## src/rtl/pipe_pkg.sv

```systemverilog
// Shared types for the generic pipeline stage register.
// The FSM state encoding doubles as the entry count held by a skid stage.
package pipe_pkg;

  typedef enum logic [1:0] {
    ST_EMPTY = 2'd0,
    ST_ONE   = 2'd1,
    ST_FULL  = 2'd2
  } pipe_state_t;

  // Wide all-zero control word; each stage slices off its own CTRL_W bits.
  localparam logic [255:0] CTRL_NOP = '0;

endpackage

```

## src/rtl/pipe_entry.sv

```systemverilog
// One storage slot holding a packed control+data bundle plus its valid flag.
// Priority is reset, then load, then clear_valid; the payload is kept when the slot is cleared.
module pipe_entry #(
  parameter int W = 8
) (
  input  logic         clk_i,
  input  logic         rst_i,
  input  logic         load_i,
  input  logic         clear_i,
  input  logic [W-1:0] d_i,
  output logic         valid_o,
  output logic [W-1:0] q_o
);

  logic         valid_q, valid_d;
  logic [W-1:0] data_q, data_d;

  always_comb begin
    valid_d = valid_q;
    data_d  = data_q;
    if (load_i) begin
      valid_d = 1'b1;
      data_d  = d_i;
    end else if (clear_i) begin
      valid_d = 1'b0;
    end
  end

  always_ff @(posedge clk_i) begin
    if (rst_i) begin
      valid_q <= 1'b0;
      data_q  <= '0;
    end else begin
      valid_q <= valid_d;
      data_q  <= data_d;
    end
  end

  assign valid_o = valid_q;
  assign q_o     = data_q;

endmodule

```

## src/rtl/pipe_stage_skid.sv

```systemverilog
// Generic valid/ready pipeline stage register with stall back-pressure and synchronous flush.
// SKID=1 builds a 2-entry skid buffer with a registered in_ready; SKID=0 a single combinational-ready entry.
module pipe_stage_skid
  import pipe_pkg::*;
#(
  parameter int CTRL_W = 8,
  parameter int DATA_W = 208,
  parameter bit SKID   = 1'b1
) (
  input  logic              clk_i,
  input  logic              rst_i,
  input  logic              flush_i,
  input  logic              in_valid_i,
  output logic              in_ready_o,
  input  logic [CTRL_W-1:0] in_ctrl_i,
  input  logic [DATA_W-1:0] in_data_i,
  output logic              out_valid_o,
  input  logic              out_ready_i,
  output logic [CTRL_W-1:0] out_ctrl_o,
  output logic [DATA_W-1:0] out_data_o,
  output logic [1:0]        occupancy_o
);

  localparam int W = CTRL_W + DATA_W;

  logic [W-1:0] in_bundle;
  logic [W-1:0] main_d;
  logic [W-1:0] main_q;
  logic         main_load;
  logic         main_clear;
  logic         main_valid;
  logic         push;
  logic         pop;

  assign in_bundle = {in_ctrl_i, in_data_i};
  // An offer coinciding with flush is dropped even when the stage looks ready.
  assign push      = in_valid_i & in_ready_o & ~flush_i;
  assign pop       = main_valid & out_ready_i;

  pipe_entry #(.W(W)) u_main (
    .clk_i   (clk_i),
    .rst_i   (rst_i),
    .load_i  (main_load),
    .clear_i (main_clear),
    .d_i     (main_d),
    .valid_o (main_valid),
    .q_o     (main_q)
  );

  generate
    if (SKID) begin : g_skid
      pipe_state_t  state_q, state_d;
      logic         in_ready_q, in_ready_d;
      logic         skid_load, skid_clear, skid_valid, sel_skid;
      logic [W-1:0] skid_q;

      pipe_entry #(.W(W)) u_skid (
        .clk_i   (clk_i),
        .rst_i   (rst_i),
        .load_i  (skid_load),
        .clear_i (skid_clear),
        .d_i     (in_bundle),
        .valid_o (skid_valid),
        .q_o     (skid_q)
      );

      always_comb begin
        state_d    = state_q;
        main_load  = 1'b0;
        main_clear = 1'b0;
        skid_load  = 1'b0;
        skid_clear = 1'b0;
        sel_skid   = 1'b0;
        if (flush_i) begin
          state_d    = ST_EMPTY;
          main_clear = 1'b1;
          skid_clear = 1'b1;
        end else begin
          case (state_q)
            ST_EMPTY: begin
              if (push) begin
                main_load = 1'b1;
                state_d   = ST_ONE;
              end
            end
            ST_ONE: begin
              if (push && pop) begin
                main_load = 1'b1;
              end else if (push) begin
                skid_load = 1'b1;
                state_d   = ST_FULL;
              end else if (pop) begin
                main_clear = 1'b1;
                state_d    = ST_EMPTY;
              end
            end
            ST_FULL: begin
              if (pop) begin
                main_load  = 1'b1;
                sel_skid   = 1'b1;
                skid_clear = 1'b1;
                state_d    = ST_ONE;
              end
            end
            default: state_d = ST_EMPTY;
          endcase
        end
        in_ready_d = (state_d != ST_FULL);
      end

      always_ff @(posedge clk_i) begin
        if (rst_i) begin
          state_q    <= ST_EMPTY;
          in_ready_q <= 1'b1;
        end else begin
          state_q    <= state_d;
          in_ready_q <= in_ready_d;
        end
      end

      assign main_d      = sel_skid ? skid_q : in_bundle;
      assign in_ready_o  = in_ready_q;
      assign occupancy_o = {1'b0, main_valid} + {1'b0, skid_valid};
    end else begin : g_single
      // Accepting while the held entry leaves replaces it without a bubble.
      assign in_ready_o  = ~main_valid | out_ready_i;
      assign main_load   = push;
      assign main_clear  = flush_i | (pop & ~push);
      assign main_d      = in_bundle;
      assign occupancy_o = {1'b0, main_valid};
    end
  endgenerate

  assign out_valid_o = main_valid;
  assign out_ctrl_o  = main_valid ? main_q[W-1:DATA_W] : CTRL_NOP[CTRL_W-1:0];
  assign out_data_o  = main_q[DATA_W-1:0];

endmodule

```

## config.mk

```make
export PLATFORM = ihp-sg13g2
export DESIGN_NAME = pipe_stage_skid
export DESIGN_NICKNAME = d
export VERILOG_FILES = /design/src/rtl/pipe_pkg.sv /design/src/rtl/pipe_entry.sv /design/src/rtl/pipe_stage_skid.sv
export SDC_FILE = /design/constraint.sdc
export NUM_CORES = 1
export LEC_CHECK = 0
export BUFFER_PORTS_ARGS = -buffer_cell sg13g2_buf_2
export CAP_MARGIN = 10
export CORE_MARGIN = 20
export CORE_UTILIZATION = 50
export DETAILED_ROUTE_END_ITERATION = 8
export PLACE_DENSITY = 0.75
export RECOVER_POWER = 50
export SLEW_MARGIN = 10
export SYNTH_ARGS = -nofsm -noshare
export SYNTH_HDL_FRONTEND = slang
export SYNTH_SLANG_ARGS = --single-unit
```

## constraint.sdc

```tcl
create_clock -name clk_i -period 3.52 [get_ports clk_i]
set_clock_uncertainty 0.15 [all_clocks]
set_input_delay 0.352 -clock clk_i [delete_from_list [all_inputs] [get_ports clk_i]]
set_output_delay 0.352 -clock clk_i [all_outputs]
set_load 0.1 [all_outputs]
```

=== Word-level counts from Yosys, hierarchy flattened ===
Cells that the tools add are included.

* Bits in latches: 0
* Bits in registers: 437
* Input port bits: 221
* Memory bits (read-only): 0
* Logic and storage cells: 46
* Memories: 0
* Output and inout bits: 220
* Memory bits (writable): 0

* Shifts and indexed selects: 0
* $mul: 0
* Order comparisons: 0
* Reduce and logical (&&, ||, !) cells: 4
* Bitwise operators: 4
* Multiplexer cells: 28
* Div/mod/pow operators: 0
* Eq/ne operators: 3
* Add/subtract/negate cells: 1

{| class="wikitable"
|+ Operators by type and width
! kind !! count
|-
| $mux 216 || 1
|-
| $mux 1 || 18
|-
| $mux 2 || 6
|-
| $mux 8 || 1
|-
| $pmux 2 s3 || 1
|-
| $reduce_bool 2->1 || 2
|-
| $and 1x1->1 || 3
|-
| $pmux 1 s3 || 1
|-
| $add 1x1->2 || 1
|-
| $eq 2x1->1 const B || 1
|-
| $eq 2x2->1 const B || 1
|-
| $logic_not 2->1 || 1
|-
| $ne 2x2->1 const B || 1
|-
| $logic_and 1x1->1 || 1
|-
| $not 1->1 || 1
|}

=== Longest topological paths before layout ===
Gate-level depths: netlist of run 1.

* Depth in word-level cells: 8
* Gate-level depth with buffers: 10

=== Hierarchy ===
From an unflattened synthesis of run 1, not the netlist that was laid out.

* Cells, all modules: 2,161
* Area total of the unflattened synthesis: 40,355.9 um^2

{| class="wikitable"
|+ By module, submodules not included
! module !! area an instance (um^2) !! seq. area each (um^2) !! cells each !! instances
|-
| pipe_entry || 17,509.0 || 10,630.6 || 941 || 2
|-
| pipe_stage_skid || 5,338.0 || 147.0 || 279 || 1
|}

=== Worst setup path before layout of run 1 ===
OpenSTA, ideal clock, no wires.

* Path kind: reg-to-output
* Start: register u_main.valid_q (netlist: u_main.valid_o)
* End: output port occupancy_o[0]
* Arrival: 1,462 ps
* Path slack: 1,556 ps
* Buffers on the path: 2
* Cell stages (with the launch flop): 4
* Cell sequence: dfrbpq_1 > buf_8 > buf_1 > xor2_1

* Cells in the longest elaborated chain, start to end: 1

{| class="wikitable"
|+ RTL lines
! item !! line !! text
|-
| start: declaration || pipe_entry.sv:15 || <nowiki>logic valid_q, valid_d;</nowiki>
|-
| start signal: assignment || pipe_entry.sv:34 || <nowiki>valid_q <= valid_d;</nowiki>
|-
| $add 1x1->2 || pipe_stage_skid.sv:123 || <nowiki>assign occupancy_o = {1'b0, main_valid} + {1'b0, skid_valid};</nowiki>
|-
| end: declaration || pipe_stage_skid.sv:21 || <nowiki>output logic [1:0] occupancy_o</nowiki>
|}

No other way between the ends.

=== Worst setup path in the final report of run 1 ===
* Start: register g_skid.state_q[1]
* End: register u_main.data_q[9] (netlist: u_main.q_o[9])

* Cells in the longest elaborated chain, start to end: 4

{| class="wikitable"
|+ RTL lines
! item !! line !! text
|-
| start: declaration || pipe_stage_skid.sv:52 || <nowiki>pipe_state_t state_q, state_d;</nowiki>
|-
| start signal: assignment || pipe_stage_skid.sv:116 || <nowiki>state_q <= state_d;</nowiki>
|-
| $eq 2x2->1 || pipe_stage_skid.sv:79 || <nowiki>case (state_q)</nowiki>
|-
| $mux 1 || pipe_stage_skid.sv:79 ||
|-
| $mux 1 || pipe_stage_skid.sv:74 || <nowiki>if (flush_i) begin</nowiki>
|-
| $mux 216 || pipe_stage_skid.sv:121 || <nowiki>assign main_d = sel_skid ? skid_q : in_bundle;</nowiki>
|-
| end signal: assignment || pipe_entry.sv:35 || <nowiki>data_q <= data_d;</nowiki>
|-
| end: declaration || pipe_entry.sv:16 || <nowiki>logic [W-1:0] data_q, data_d;</nowiki>
|}

Several ways; a longest one is shown, not always the timed one.
A chain may end at the register's enable or synchronous reset.

==> results of run 1 <==
per-stage QoR:
stage,util [%],instances,power [uW],hold slack [ns]
finish,58.0,3218,12200,0.0912
global route,58.0,3218,12500,0.0329
CTS,58.7,3218,12200,0.0301
detailed placement,55.2,3152,8100,0.135
global placement,55.2,3152,8090,0.132
floorplan,-,2836,7900,0.117
critical path, delay by kind of cell, from the launching register on:
kind                   cells  cell delay (ns)
AND/OR/NAND/NOR            4             0.80
flip-flops                 1             0.22
buffers and inverters      4             0.88
AO/OA/AOI/OAI              1             0.09
path summary, 6_finish.rpt:
check                                       start              end  slack [ns]  depth (start not counted)
worst min-delay path                in_data_i[80]   u_main.q_o[80]        0.09                          3
worst max register to register  g_skid.state_q[1]    u_main.q_o[9]        1.24                          9
worst max-delay path            g_skid.state_q[1]    u_main.q_o[9]        1.24                          9
worst min register to register    u_main.q_o[196]  u_main.q_o[196]        0.14                          2
where the power goes:
part	internal, uW	total (uW)	switching (uW)
Combinational	233	1050	820
Sequential	6910	6980	62.5
Clock	2700	4150	1450
state kept, by name, indices dropped and copies added (netlist names):
signal                 count
g_skid.u_skid.q_o        216
in_ready_o                 1
u_main.q_o               216
g_skid.state_q             2
g_skid.u_skid.valid_o      1
u_main.valid_o             1
synthesized netlist by cell type, drive strengths merged:
cell,instances
or2,1
nand3,2
nor3,1
a21o,1
dfrbpq,437
nor2,7
tiehi,1
buf,408
inv,2
o21ai,219
nor4,1
nand2b,1
a21oi,650
and2,11
xor2,1
nand3b,3
mux2,1
nand2,653
cell type report:
| cell class | instances | area [um^2] | share of cell area [%] |
|---|---|---|---|
| sequential | 437 | 21400 | 43.8 |
| multi-input combinational | 1552 | 15700 | 32.0 |
| inverter | 2 | 10.9 | 0.0223 |
| clock buffer | 66 | 2970 | 6.08 |
| timing repair buffer | 724 | 5670 | 11.6 |
| tie | 437 | 3170 | 6.49 |
cells in the final DEF, fill, tap and decap left out:
master,n
sg13g2_buf_1,497
sg13g2_nand2_1,468
sg13g2_dfrbpq_1,437
sg13g2_tiehi,437
sg13g2_a21oi_2,379
sg13g2_a21oi_1,271
sg13g2_buf_2,227
sg13g2_o21ai_1,219
sg13g2_nand2_2,185
sg13g2_buf_16,65
sg13g2_and2_1,11
sg13g2_nor2_1,7
sg13g2_nand3b_1,3
sg13g2_nand3_1,2
sg13g2_inv_1,2
sg13g2_xor2_1,1
sg13g2_or2_1,1
sg13g2_nand2b_1,1
sg13g2_nor3_2,1
sg13g2_a21o_1,1
sg13g2_mux2_1,1
sg13g2_nor4_1,1
sg13g2_buf_8,1
kinds of logic (layout without fill, tap and decap cells):
| group | Yosys count | after routing | share of synthesized area [%] |
|---|---|---|---|
| compound gates | 870 | 870 | 23.3 |
| simple gates | 680 | 680 | 13.3 |
| flops | 437 | 437 | 49.7 |
| buf+inv | 410 | 792 | 13.5 |
| other cells | 1 | 437 | 0.0169 |
| xor+xnor | 1 | 1 | 0.0337 |
| mux | 1 | 1 | 0.0421 |
routing by layer:
layer | GRT usage [%] | vias up | part of all wire, %
Metal1 | - | 9372 | -
Metal2 | 25.3 | 8224 | 53
Metal3 | 17.0 | 272 | 45
Metal4 | 0.0456 | 2 | 2.2
Metal5 | 0 | - | 0.054
==> summary.md, run 1 <==
| Metric | Value |
|---|---|
| Total GRT Usage | `10.4%` |
| MaxCap Viol Count | `0` |
| Dominant cells by area after synthesis | `sg13g2_dfrbpq_1 50%, sg13g2_a21oi_2 13%, sg13g2_nand2_1 7.6%, sg13g2_a21oi_1 5.4%, sg13g2_nand2_2 5.1%` |
| Crit-path max FO | `8` |
| Maximum clock frequency | `0.439 GHz` |
| Yosys reg bits | `437` |
| Total grt overflow | `0` |
| Number of port buffers | `440` |
| Remaining number of nets flagged by the antenna check after routing | `0` |
| First-pass iteration count of the detailed router | `5` |
| Net total in the final layout | `3439` |
| Final max-slew violation count | `0` |
| Share of the yosys chip area belonging to registers | `49.7%` |
| Slack of the critical path | `1.24 ns` |
| Layout cell share with drive strength beyond 1 | `26.7%` |
| Cell chosen for the clock root | `sg13g2_buf_16` |
| Final period util | `64.7%` |
| Antenna violations before repair | `0` |
| Run status | `finished clean` |
| Clk sink count | `437` |
| Type of the worst setup path | `register to register` |
| Area of the die | `111000 um^2` |
| Via density per instance | `5.55` |
| Post-cts gate resize count | `0` |
| Relative area change from synthesis to final layout | `13.5%` |
| Routed length on Metal4 | `2.03 mm` |
| Die width | `333 um` |
| P_leak | `2.47 uW` |
| Power density over cell area | `249 nW/um^2` |
| CP max stage cell | `sg13g2_nor2_1` |
| Number of tap cells inserted | `0` |
| Cells along the critical path | `nand3b_1, or2_1, nor2_1, buf_1, buf_1, buf_2, buf_1, nand2_1, a21oi_1` |
| Unrepaired setup endpoints after global routing | `false` |
| Post-route design area | `48900 um^2` |
| Initial cell density of the core | `51.1%` |
| Clock tree from TritonCTS | `built` |
| Total core area | `84300 um^2` |
| Maximum vdd ir drop | `12.3 mV` |
| Yosys synthesis warning count | `1` |
| Maximum single-stage delay on the critical path | `0.41 ns` |
| Number of hold violations in the final report | `0` |
| Element type at the critical path end | `register` |
| Cell area after placement | `46500 um^2` |
| Tightest Pin Transition | `0.531 ns` |
| Standard-cell row count | `76` |
| Setup TNS Final | `0 ns` |
| Synth Cell Area | `43100 um^2` |
| Total via count after detailed routing | `17900` |
| Buffer depth of the longest clock path | `3` |
| Clock buffers created by TritonCTS | `64` |
| Final routed wirelength across all metal layers | `91.3 mm` |
| Largest net degree at the start of global routing | `9` |
| Antenna Diode Count | `0` |
| Proportion of netlist area held by the largest area contributor | `49.7%` |
| Gp weighted congestion | `0.578` |
| First-pass GRT wire length | `137 mm` |
| Critical path's most frequent cell | `sg13g2_buf_1` |
| Post CTS Setup Buffer Count | `0` |
| Data required time at the worst endpoint | `3.52 ns` |
| Dominant cell type by area after synthesis | `sg13g2_dfrbpq_1` |
| Number of max-fanout violations in the final report | `0` |
| Cell count after synthesis | `2400` |
| Vert. Die Dim | `333 um` |
| Final worst path period need | `2.28 ns` |
| Vias in the first global route | `19100` |
| Initial drt markers | `821` |
| Dpl ws | `1.27 ns` |
| Average size of a mapped cell | `17.9 um^2` |
| Routed length on Metal2 | `48.0 mm` |
| Filler Cell Count | `4567` |
| Setup violations, final | `0` |
| Routed wire per std cell | `28.4 um` |
| Hold WC Path Type | `primary input to register` |
| Post-detailed-route DRC marker count | `0` |
| Skew-Pair Late Insertion Delay | `0.29 ns` |
| Max H-tree Level | `3` |
| Unique cell type count in the Yosys netlist | `25` |
| Arrival time of the worst setup path | `2.28 ns` |
| Boundary pin count | `441` |
| Startpoint types | `register` |
| Final HPWL from detailed placement | `74.6 mm` |
| Clock slew at the register clock pins of the worst setup and hold paths | `0.02 ns` |
| Max transition margin | `78.8%` |
| Detail Route Metal3 WL | `41.2 mm` |
| Post-cts hold buffer count | `0` |
No activity file was read; power rests on OpenSTA's default activity.
==> run 2, diff against run 1 <==
- PLACE_DENSITY: 0.75 -> 0.78
- clock period: 3.52 -> 2.05 ns (I/O delays scaled with it)
==> run 2 against run 1 <==
Against the previous run: worst setup slack got worse by 1.0 ns; non-clock buffer count rose by 276; hold slack got worse by 0.045 ns; sequential power is 72% higher; core utilization rose by 5.3 points; sequential share of layout area decreased by 3.6 points; count of clock-buffer cells in the layout did not move; critical path depth unchanged; total power is 75% higher; die area did not move.
==> summary.md, run 2 (synthesized netlist as in run 1, its figures left out) <==
| Metric | Value |
|---|---|
| Startpoint types | `primary input` |
| First-pass iteration count of the detailed router | `5 (unchanged)` |
| Total core area | `84300 um^2 (unchanged)` |
| Number of port buffers | `440 (unchanged)` |
| Worst hold margin | `0.0465 ns (-0.0447 ns)` |
| Hold WC Path Type | `primary input to register` |
| Post-cts gate resize count | `0 (unchanged)` |
| Detail Route Metal3 WL | `42.3 mm (+2.7%)` |
| Type of the worst setup path | `primary input to register` |
| Final max-slew violation count | `0 (unchanged)` |
| Number of placed instances, taps included | `3210 (+1.8%)` |
| Via density per instance | `5.67 (+2.0%)` |
| Number of max-fanout violations in the final report | `0 (unchanged)` |
| Total via count after detailed routing | `19800 (+11%)` |
| Most common cell after layout, fill and taps aside | `sg13g2_buf_1` |
| Final period util | `89.3%` |
| Max transition margin | `80.2% (+1.4 points)` |
| Clock tree from TritonCTS | `built` |
| Clock slew at the register clock pins of the worst setup and hold paths | `0.03 ns (about the same)` |
| Tightest Pin Transition | `0.496 ns (-0.0348 ns)` |
| Final routed wirelength across all metal layers | `101 mm (+10%)` |
| P_leak | `2.31 uW (-6.3%)` |
| Total grt overflow | `0 (unchanged)` |
| Layout cell share with drive strength beyond 1 | `26.6% (about the same)` |
| Remaining number of nets flagged by the antenna check after routing | `0 (unchanged)` |
| Largest net degree at the start of global routing | `9 (unchanged)` |
| Area of all sequential standard cells | `21400 um^2 (unchanged)` |
| Element type at the critical path end | `register` |
| Filler Cell Count | `4153 (-9.1%)` |
| Crit-path max FO | `8 (unchanged)` |
| First-pass GRT wire length | `151 mm (+10%)` |
| Vias in the first global route | `20300 (+6.1%)` |
| Vert. Die Dim | `333 um (unchanged)` |
| Antenna Diode Count | `0 (unchanged)` |
| Boundary pin count | `441 (unchanged)` |
| Relative area change from synthesis to final layout | `23.8%` |
| Number of tap cells inserted | `0 (unchanged)` |
| Clock buffers created by TritonCTS | `64 (unchanged)` |
| Maximum clock frequency | `0.546 GHz` |
| Final worst path period need | `1.83 ns` |
| Gp weighted congestion | `0.571 (-1.3%)` |
| Setup violations, final | `0 (unchanged)` |
| Final standard cell count with taps included and fillers excluded | `3494 (+8.6%)` |
| Buffer depth of the longest clock path | `3 (unchanged)` |
| Multi-input logic area | `15700 um^2 (+0.36%)` |
| Final HPWL from detailed placement | `75.8 mm (+1.6%)` |
| Clk sink count | `437 (unchanged)` |
| Total GRT Usage | `11.5% (+1.1 points)` |
| Data required time at the worst endpoint | `2.06 ns (-1.46 ns)` |
| Arrival time of the worst setup path | `1.85 ns (-0.43 ns)` |
| Cell chosen for the clock root | `sg13g2_buf_16` |
| MaxCap Viol Count | `0 (unchanged)` |
| Routed length on Metal2 | `53.8 mm (+12%)` |
| Setup TNS Final | `0 ns (unchanged)` |
| Net total in the final layout | `3715 (+8.0%)` |
| Die width | `333 um (unchanged)` |
| Run status | `finished clean` |
| Skew-Pair Late Insertion Delay | `0.29 ns (about the same)` |
| Standard-cell row count | `76 (unchanged)` |
| Area of the die | `111000 um^2 (unchanged)` |
| Final Total Pwr | `21300 uW (+75%)` |
| Leading cell types in the layout, fill and taps excluded | `499 x sg13g2_buf_1, 451 x sg13g2_nand2_1, 437 x sg13g2_dfrbpq_1, 437 x sg13g2_tiehi, 376 x sg13g2_a21oi_2` |
| Max H-tree Level | `3 (unchanged)` |
| Routed wire per std cell | `28.9 um (+1.7%)` |
| Power density over cell area | `400 nW/um^2 (+60%)` |
| Antenna violations before repair | `0 (unchanged)` |
| Unrepaired setup endpoints after global routing | `false` |
| Routed length on Metal4 | `4.83 mm (+140%)` |
| Initial cell density of the core | `51.1% (unchanged)` |
| Post-detailed-route DRC marker count | `0 (unchanged)` |
| Number of hold violations in the final report | `0 (unchanged)` |
| Maximum vdd ir drop | `14.5 mV (+18%)` |
| Initial drt markers | `1299 (+58%)` |
[run 2: final timing paths]
kind                                         from               endpoint  slack, ns  cells past startpoint
worst max-delay path                      flush_i  g_skid.u_skid.q_o[49]       0.22                      9
worst min-delay path                  out_ready_i             in_ready_o       0.05                      3
worst max register to register  g_skid.state_q[1]  g_skid.u_skid.q_o[49]       0.25                      8
worst min register to register    u_main.q_o[213]        u_main.q_o[213]       0.14                      2
[run 2: report_power, final]
group | switching, uW | internal [uW]
Clock | 2540 | 4640
Combinational | 1480 | 655
Sequential | 112 | 11900
Total | 4140 | 17200
[run 2: routing by layer]
metal	part of all wire, %	vias up	GRT usage, %
Metal3	42	645	17.2
Metal1	-	9933	-
Metal2	53	9217	29.6
Metal4	4.8	2	0.521
Metal5	0.0030	-	0
[run 2: per-stage QoR]
step | utilization, % | instance area, um^2 | worst slack [ns]
6_report | 63.3 | 53300 | 0.219
4_1_cts | 63.9 | 53800 | 0.299
3_3_place_gp | 56.1 | 47300 | 0.398
2_1_floorplan | - | 46200 | 0.233
5_1_grt | 63.3 | 53300 | 0.0666
3_5_place_dp | 56.2 | 47300 | 0.314
[run 2: cell type report]
| cell class | count | share of cell area, % |
|---|---|---|
| flip-flops and latches | 437 | 40.2 |
| multi-input cells | 1552 | 29.5 |
| inverters | 2 | 0.0204 |
| clock buffers | 66 | 5.57 |
| tie cells | 437 | 5.95 |
| repair buffers | 1000 | 18.8 |
[run 2: worst max-delay path, stage by stage]
cell                  delay, ns
sg13g2_dlygate4sd3_1       0.38
sg13g2_buf_2               0.11
sg13g2_nor2_1              0.14
sg13g2_nand2_1             0.36
sg13g2_buf_8               0.19
sg13g2_buf_1               0.14
sg13g2_buf_1               0.18
sg13g2_nand2_1             0.08
sg13g2_a21oi_2             0.06
[run 2: timing repair]
action                                 CTS  global route
endpoints found under the hold margin  433             0
setup buffers                            0             0
hold buffers                           218             0
==> run 3, diff against run 2 <==
- REMOVE_ABC_BUFFERS: unset -> 1
==> run 3 against run 2 <==
Against the previous run: global-route usage barely moved; critical path type unchanged; die area is the same; combinational power is essentially flat; total power barely moved; register-to-register slack gained 0.02 ns; non-clock buffer count shrank 16; core utilization barely moved; clock power hardly changed; worst setup slack worse by 0.022 ns; cell area about the same; critical path depth increased by 1.
==> summary.md, run 3 (synthesized netlist as in run 1, its figures left out) <==
| Metric | Value |
|---|---|
| Run status | `finished clean` |
| Sw Pwr | `4130 uW (-0.17%)` |
| Clk sink count | `437 (unchanged)` |
| First-pass iteration count of the detailed router | `5 (unchanged)` |
| Combinational Power Share | `10.1% (about the same)` |
| Relative area change from synthesis to final layout | `23.8% (about the same)` |
| Die width | `333 um (unchanged)` |
| Total GRT Usage | `11.6% (+0.049 points)` |
| Total core area | `84300 um^2 (unchanged)` |
| Tightest Pin Transition | `0.550 ns (+0.0532 ns)` |
| Max H-tree Level | `3 (unchanged)` |
| Setup violations, final | `0 (unchanged)` |
| Element type at the critical path end | `register` |
| Via density per instance | `5.61 (-0.95%)` |
| Sequential cell fraction of total power | `56.2% (about the same)` |
| Post-detailed-route DRC marker count | `0 (unchanged)` |
| Hold WC Path Type | `primary input to register` |
| Global routing Metal2 resource utilization | `29.2% (-0.40 points)` |
| Cell area after placement | `47300 um^2 (about the same)` |
| Crit-path max FO | `8 (unchanged)` |
| MaxCap Viol Count | `0 (unchanged)` |
| Worst hold margin | `0.137 ns (+0.0909 ns)` |
| Final worst path period need | `1.85 ns (+0.0216 ns)` |
| Int Power | `17200 uW (about the same)` |
| Layout cell share with drive strength beyond 1 | `26.9% (+0.21 points)` |
| Antenna Diode Count | `0 (unchanged)` |
| Clock slew at the register clock pins of the worst setup and hold paths | `0.03 ns (about the same)` |
| Vert. Die Dim | `333 um (unchanged)` |
| Antenna violations before repair | `0 (unchanged)` |
| Final period util | `90.4% (+1.1 points)` |
| Number of max-fanout violations in the final report | `0 (unchanged)` |
| Standard-cell row count | `76 (unchanged)` |
| Total via count after detailed routing | `19500 (-1.4%)` |
| Type of the worst setup path | `primary input to register` |
| Skew-Pair Late Insertion Delay | `0.29 ns (about the same)` |
| Clock tree from TritonCTS | `built` |
| Arrival time of the worst setup path | `1.86 ns (about the same)` |
| Global-route track usage on Metal3 | `17.7% (+0.50 points)` |
| First-pass GRT wire length | `152 mm (+0.56%)` |
| Setup TNS Final | `0 ns (unchanged)` |
| Metal4 Resource Use GR | `0.517% (-0.0038 points)` |
| Maximum vdd ir drop | `10.5 mV (-28%)` |
| Buffer depth of the longest clock path | `3 (unchanged)` |
| Leading cell types in the layout, fill and taps excluded | `479 x sg13g2_buf_1, 460 x sg13g2_nand2_1, 437 x sg13g2_dfrbpq_1, 437 x sg13g2_tiehi, 385 x sg13g2_a21oi_2` |
| Routed wire per std cell | `28.9 um (+0.12%)` |
| Initial cell density of the core | `51.1% (unchanged)` |
| Cell chosen for the clock root | `sg13g2_buf_16` |
| Slack of the critical path | `0.197 ns (-0.0216 ns)` |
| Remaining number of nets flagged by the antenna check after routing | `0 (unchanged)` |
| Startpoint types | `primary input` |
| Unrepaired setup endpoints after global routing | `false` |
| Initial drt markers | `1147 (-12%)` |
| Number of tap cells inserted | `0 (unchanged)` |
| Vias in the first global route | `20500 (+0.79%)` |
| Net total in the final layout | `3699 (-0.43%)` |
| Routing layer with the top usage in global route | `Metal2` |
| Post-route design area | `53300 um^2 (about the same)` |
| Dpl ws | `0.334 ns (+0.0196 ns)` |
| Switching share of total power | `19.4% (-0.034 points)` |
| Power density over cell area | `400 nW/um^2 (about the same)` |
| Post CTS Setup Buffer Count | `0 (unchanged)` |
| Gp weighted congestion | `0.580 (+1.6%)` |
| Most common cell after layout, fill and taps aside | `sg13g2_buf_1` |
| Final max-slew violation count | `0 (unchanged)` |
| Post-cts hold buffer count | `218 (unchanged)` |
| Largest net degree at the start of global routing | `9 (unchanged)` |
| Number of port buffers | `440 (unchanged)` |
| Proportion of power drawn by the clock network | `33.7% (about the same)` |
| Number of hold violations in the final report | `0 (unchanged)` |
| Max transition margin | `78.1% (-2.1 points)` |
| Maximum clock frequency | `0.540 GHz (-1.2%)` |
| Area of the die | `111000 um^2 (unchanged)` |
| Data required time at the worst endpoint | `2.06 ns (about the same)` |
| Boundary pin count | `441 (unchanged)` |
| Final HPWL from detailed placement | `75.1 mm (-1.0%)` |
| Clock buffers created by TritonCTS | `64 (unchanged)` |
| Total grt overflow | `0 (unchanged)` |
| Post-cts gate resize count | `0 (unchanged)` |
| P_leak | `2.33 uW (+0.73%)` |
| Final routed wirelength across all metal layers | `101 mm (-0.34%)` |
run 3: cell types whose count changed in the layout (fill, tap and decap cells not counted):
cell	previous run	this run
sg13g2_buf_8	11	16
sg13g2_nand2_1	451	460
sg13g2_nor2_1	4	5
sg13g2_a21oi_1	274	265
sg13g2_buf_2	252	250
sg13g2_nand2_2	202	193
sg13g2_a21oi_2	376	385
sg13g2_buf_4	20	21
sg13g2_buf_1	499	479
sg13g2_nor2_2	3	2
run 3: power groups by stage:
| stage | clock network, uW | logic, uW | registers [uW] |
|---|---|---|---|
| 3_3_place_gp | 0 | 1870 | 12100 |
| 5_1_grt | 7510 | 2280 | 12000 |
| 6_report | 7180 | 2150 | 12000 |
| 2_1_floorplan | 0 | 731 | 12700 |
| 3_5_place_dp | 0 | 1890 | 12100 |
| 4_1_cts | 7200 | 2150 | 12000 |
run 3: layout make-up:
type	instances	area (um^2)
multi-input combinational	1552	15700
inverter	2	10.9
sequential	437	21400
tie	437	3170
fill	4096	31000
clock buffer	66	2970
timing repair buffer	984	10000
run 3: path summary, 6_finish.rpt:
| check | from | to | slack [ns] | cells past startpoint |
|---|---|---|---|---|
| max reg2reg | g_skid.state_q[1] | u_main.q_o[72] | 0.27 | 8 |
| min | rst_i | g_skid.u_skid.q_o[48] | 0.14 | 3 |
| min reg2reg | u_main.q_o[204] | u_main.q_o[204] | 0.15 | 2 |
| max | out_ready_i | g_skid.u_skid.q_o[103] | 0.20 | 10 |
run 3: metrics by stage:
step,utilization [%],instances,power (uW)
finish,63.3,3478,21300
global route,63.3,3478,21800
CTS,63.9,3478,21300
detailed placement,56.1,3194,14000
global placement,56.1,3194,13900
floorplan,-,2428,13400
run 3: critical path: stages:
cell	delay (ns)
sg13g2_dlygate4sd3_1	0.38
sg13g2_buf_1	0.11
sg13g2_nand2_2	0.08
sg13g2_and2_1	0.13
sg13g2_nand2_1	0.22
sg13g2_buf_4	0.22
sg13g2_buf_1	0.14
sg13g2_buf_1	0.19
sg13g2_nand2_1	0.10
sg13g2_a21oi_2	0.08
run 3: metal layers:
metal	share of wire, %	routed length (um)
Metal2	53	53500
Metal3	43	43200
Metal4	3.8	3810
Metal5	0.049	49
